$ cat src/rtl/fifo_level.sv
// Synchronous FIFO with binary pointers, occupancy level, almost-full/almost-empty flags and flush.
// Define FIFO_LEVEL_ERRFLAG_EN to build the sticky overflow/underflow flags (ovf/udf).
module fifo_level #(
  parameter int CUT_READY         = 0,
  parameter int ZEROOUT_WHENEMPTY = 0,
  parameter int DP                = 16,
  parameter int DW                = 16,
  parameter int LW                = $clog2(DP + 1)
) (
  input  logic          clk,
  input  logic          rst_n,
  input  logic          flush,
  input  logic          w_req,
  output logic          unfull,
  input  logic [DW-1:0] data_i,
  input  logic          r_req,
  output logic          unempty,
  output logic [DW-1:0] data_o,
  output logic [LW-1:0] level,
  input  logic [LW-1:0] af_thr,
  input  logic [LW-1:0] ae_thr,
  output logic          almost_full,
  output logic          almost_empty,
  input  logic          err_clr,
  output logic          ovf,
  output logic          udf
);

  localparam int            PW       = (DP > 1) ? $clog2(DP) : 1;
  localparam logic [PW-1:0] PTR_LAST = PW'(DP - 1);
  localparam logic [LW-1:0] LVL_FULL = LW'(DP);

  logic [DW-1:0] mem [DP];
  logic [PW-1:0] wptr;
  logic [PW-1:0] rptr;
  logic [LW-1:0] level_nxt;
  logic          wen;
  logic          ren;

  // Pointers wrap explicitly so that non-power-of-two depths work.
  function automatic logic [PW-1:0] ptr_inc(input logic [PW-1:0] p);
    return (p == PTR_LAST) ? '0 : p + 1'b1;
  endfunction

  assign ren    = r_req & unempty;
  assign unfull = (level != LVL_FULL) | ((CUT_READY == 0) & ren);
  assign wen    = w_req & unfull;

  assign almost_full  = (level >= af_thr);
  assign almost_empty = (level <= ae_thr);

  assign data_o = ((ZEROOUT_WHENEMPTY != 0) && !unempty) ? '0 : mem[rptr];

  always_comb begin
    level_nxt = level;
    if (flush)
      level_nxt = '0;
    else if (wen & ~ren)
      level_nxt = level + 1'b1;
    else if (ren & ~wen)
      level_nxt = level - 1'b1;
  end

  // unempty is registered from the next level so the read-valid output comes straight off a flop.
  always_ff @(posedge clk or negedge rst_n) begin
    if (!rst_n) begin
      wptr    <= '0;
      rptr    <= '0;
      level   <= '0;
      unempty <= 1'b0;
    end else begin
      level   <= level_nxt;
      unempty <= (level_nxt != '0);
      if (flush) begin
        wptr <= '0;
        rptr <= '0;
      end else begin
        if (wen) wptr <= ptr_inc(wptr);
        if (ren) rptr <= ptr_inc(rptr);
      end
    end
  end

  always_ff @(posedge clk) begin
    if (wen & ~flush)
      mem[wptr] <= data_i;
  end

`ifdef FIFO_LEVEL_ERRFLAG_EN
  // A new error event in the same cycle as err_clr keeps the flag set.
  always_ff @(posedge clk or negedge rst_n) begin
    if (!rst_n) begin
      ovf <= 1'b0;
      udf <= 1'b0;
    end else begin
      if (w_req & ~unfull)
        ovf <= 1'b1;
      else if (err_clr)
        ovf <= 1'b0;
      if (r_req & ~unempty)
        udf <= 1'b1;
      else if (err_clr)
        udf <= 1'b0;
    end
  end
`else
  logic unused_err_clr;
  assign unused_err_clr = err_clr;
  assign ovf = 1'b0;
  assign udf = 1'b0;
`endif

endmodule

$ cat config.mk
export PLATFORM = asap7
export DESIGN_NAME = fifo_level
export DESIGN_NICKNAME = d
export VERILOG_FILES = /design/src/rtl/fifo_level.sv
export SDC_FILE = /design/constraint.sdc
export NUM_CORES = 1
export LEC_CHECK = 0
export BUFFER_PORTS_ARGS = -buffer_cell BUFx2_ASAP7_75t_R
export CAP_MARGIN = 40
export CORE_UTILIZATION = 50
export CORNER = TC
export DETAILED_ROUTE_END_ITERATION = 8
export HOLD_SLACK_MARGIN = 3.0
export PLACE_DENSITY = 0.68
export SLEW_MARGIN = 25
export SYNTH_ARGS = -nofsm -noshare
export SYNTH_HDL_FRONTEND = slang
export SYNTH_SLANG_ARGS = --single-unit
$ cat constraint.sdc
# times in ps, capacitances in fF
create_clock -name clk -period 395 [get_ports clk]
set_input_delay 39.5 -clock clk [delete_from_list [all_inputs] [get_ports clk]]
set_output_delay 39.5 -clock clk [all_outputs]
set_load 2 [all_outputs]
==> flow_summary_export.csv <==
group,metric,value,unit
run_status,status,"complete, but fails checks",
run_status,violations,"setup timing",
cells_and_area,area_growth,10.04,%
cells_and_area,final_common_cell,"NAND2x1",
pwr,swShare,28.30,%
setup_path,worstPathMaxFanout,10,
route,ant_nets,0,
clock_tree,numCtsBuffers,34,
synthesis,synth-simple-area-share,22.38,%
die,io_pins,59,
setup_path,path_buf_inv,4,
setup_path,cp.arrival,383,ps
pwr,p_clk_share,25.4,%
sta,period_minus_slack,422.8,ps
sta,slew_headroom,61.63,%
sta,fin_ws,-27.79,ps
cells_and_area,drive_gt1_share,39.76,%
setup_path,critPathCaptureType,"primary output",
synthesis,yosysTopAreaCell,"DFFHQNx1",
hold_path,holdCritPathClass,"in2reg",
sta,final_hold_viol_count,0,
die,dieArea,460.3,um^2
route,drcViolationCount,0,
synthesis,synth_area,189.2,um^2
die,core-area,371.6,um^2
grt,grt_max_degree,67,
cells_and_area,design_area,208.2,um^2
clock_tree,clk_pin_slew,16,ps
cells_and_area,multiInputGateArea,92.55,um^2
synthesis,synth-xor-area-share,0.5932,%
sta,finalMaxSlewViolations,0,
grt,grt_overflow,0,
synthesis,ys_seq_elements,270,
setup_path,crit_required,356,ps
setup_path,start_kind,"flop",
flow_run,drv_cap,0,
grt,m4_usage,2.102,%
sta,tightest_slew,122.8,ps
pwr,power,2.518,mW
die,die_y,21.45,um
cells_and_area,final_cell_mix,"NAND2x1, OA21x2, DFFHQNx1",
setup_path,crit_chain,"BUFx6f -> BUFx6f -> BUFx6f -> NAND2x1 -> OA211x2 -> OR3x1 -> AND3x1 -> AO21x1 -> BUFx2",
route,wl,4110,um
setup_path,slowest_stage,"DFFASRHQNx1",
sta,finalSetupTns,-395.1,ps
cells_and_area,diodes,0,
clock_tree,cts_tree,"built",
pwr,power.switching,712.4,uW
grt,grt_pass1_vias,11509,
grt,grt_use_m2,26.62,%
sta,max_freq,2.365,GHz
synthesis,yosys-top-cells-area,"DFFHQNx1, NAND2x1, OA21x2",
die,rows,71,
pwr,p_seq_share,42.9,%
placement,port_buffers,55,
synthesis,ys_types,29,
grt,grt_pass1_wl,6201,um
route,vias_per_cell,7.601,
synthesis,synth-compound-area-share,25.50,%
synthesis,ys_seq_area_share,42.25,%
route,dr.pass1.iters,4,
setup_path,slowest_delay,63,ps
route,dr_total_vias,13219,
grt,m3_usage,20.96,%
setup_path,cpMostUsedCell,"BUFx6f",
synthesis,synthAdderAreaFrac,0.3467,%
clock_tree,h-tree-depth,2,
sta,rsz0062_at_grt,"true",
sta,clock_skew,7.540,ps
cells_and_area,regArea,79.96,um^2
pwr,pwr-share-comb,31.7,%
placement,place_area,193.8,um^2
pwr,p_int,1.805,mW
synthesis,synth_top_cell_area_share,39.45,%
placement,dp_hpwl,2381,um
setup_path,path_class,"reg2out",
synthesis,synth_comb_area_leader,"compound AO/OA/AOI/OAI gates",
clock_tree,clk_path_buf_depth,3,
placement,place_ws,23.44,ps
placement,gp_congestion,0.5565,
route,drtIter0Drc,201,
pwr,ir_drop,3.337,mV
grt,grt_use_total,10.65,%
setup_path,crit_family,"buffers and inverters",
synthesis,synthCells,1504,
synthesis,syn_area_per_cell,0.1258,um^2
pwr,p_per_area,12090,nW/um^2
die,die_width,21.45,um
clock_tree,clock-root-buffer,"BUFx4",
synthesis,yosysWarnings,1,
clock_tree,clock_latency,95,ps
pwr,power.leakage,202.0,nW
route,wl_per_cell,2.363,um
sta,final-setup-viol-count,16,
die,initial_utilization,50.92,%
cells_and_area,fillCellCount,1950,
grt,grt_busiest_layer,"M2",
clock_tree,cts_num_sinks,270,
sta,fin_crit_sh,107.0,%
cells_and_area,nets,1609,
cells_and_area,final_core_util,56.04,%
[registers in the layout (all words and copies together), names as in the netlist]
signal and flops:
wptr 4, unempty 1, level 5, mem 256
rptr 4
[Yosys cell counts]
| cell | n |
|---|---|
| NAND2x1 | 357 |
| OA21x2 | 258 |
| DFFHQNx1 | 256 |
| INVx1 | 143 |
| OA211x2 | 113 |
| BUFx2 | 92 |
| AO21x1 | 83 |
| OR3x1 | 44 |
| AND2x2 | 26 |
| BUFx3 | 26 |
| AND3x1 | 21 |
| NOR2x1 | 18 |
| DFFASRHQNx1 | 14 |
| BUFx6f | 10 |
| XNOR2x2 | 7 |
| MAJx2 | 5 |
| OAI21x1 | 5 |
| OR2x2 | 5 |
| OR4x2 | 5 |
| OR5x1 | 3 |
| AO22x1 | 2 |
| AO32x1 | 2 |
| AOI21x1 | 2 |
| INVx2 | 2 |
| AND4x1 | 1 |
| AND4x2 | 1 |
| OA222x2 | 1 |
| TIEHIx1 | 1 |
| TIELOx1 | 1 |
[logic make-up after synthesis]
logic type / after synthesis
simple gates: 481
flops: 270
xor+xnor: 7
buf+inv: 273
fa+ha+maj: 5
other cells: 2
compound gates: 466
[power by group through the flow]
stage	clock [mW]	combinational, mW	sequential, mW
3_5_place_dp	0	0.711	1.10
6_report	0.639	0.798	1.08
2_1_floorplan	0	0.606	1.10
5_1_grt	0.670	0.831	1.09
3_3_place_gp	0	0.706	1.10
4_1_cts	0.641	0.789	1.08
[worst reg2reg max path, stage by stage, from the launching register on]
cell         delay [ps]
DFFASRHQNx1          63
AND4x2               27
OA211x2              46
OR3x1                60
OR4x2                76
INVx2                49
AO21x1               41
[area by class of cell]
type                            instances  area share, %
Clock buffer                           55          3.683
Clock inverter                          1        0.04901
Inverter                              145          3.074
Multi-Input combinational cell        959          44.44
Sequential cell                       270          38.40
Tap cell                              142          1.988
Tie cell                               16         0.3361
Timing Repair Buffer                  151          8.031
[per-stage QoR]
step	hold slack, ps	std cells
2_1_floorplan	18.34	1518
5_1_grt	3.002	1739
3_5_place_dp	48.18	1636
4_1_cts	3.182	1736
6_report	6.099	1739
3_3_place_gp	48.14	1636
[layer usage]
metal | vias to the layer above | wire length, um
M1 | 5066 | -
M2 | 7365 | 1676
M3 | 694 | 1939
M4 | 94 | 386
M5 | 0 | 108
M6 | 0 | 0
M7 | - | 0
[final timing paths]
check,cells past startpoint,to,startpoint,slack [ps]
worst max-delay path,9,data_o[4],rptr[0]$_DFFE_PN0P_,-28
worst min-delay path,5,wptr[3]$_DFFE_PN0P_,flush,6
worst max register to register,6,mem[7][11]$_DFFE_PP_,level[1]$_DFF_PN0_,17
worst min register to register,2,mem[13][1]$_DFFE_PP_,mem[13][1]$_DFFE_PP_,66
max in group asynchronous,5,level[2]$_DFF_PN0_,rst_n,360
min in group asynchronous,5,wptr[0]$_DFFE_PN0P_,rst_n,9
[repair_timing]
| action | CTS | global route |
|---|---|---|
| endpoints found under the setup margin | 16 | 17 |
| hold buffers | 25 | 0 |
| pin swaps | 11 | 3 |
| setup buffers | 6 | 3 |
| endpoints found under the hold margin | 276 | 0 |
| gates cloned | 13 | 0 |
| gates resized for setup | 51 | 8 |
Power figures use the tool's default switching activity.
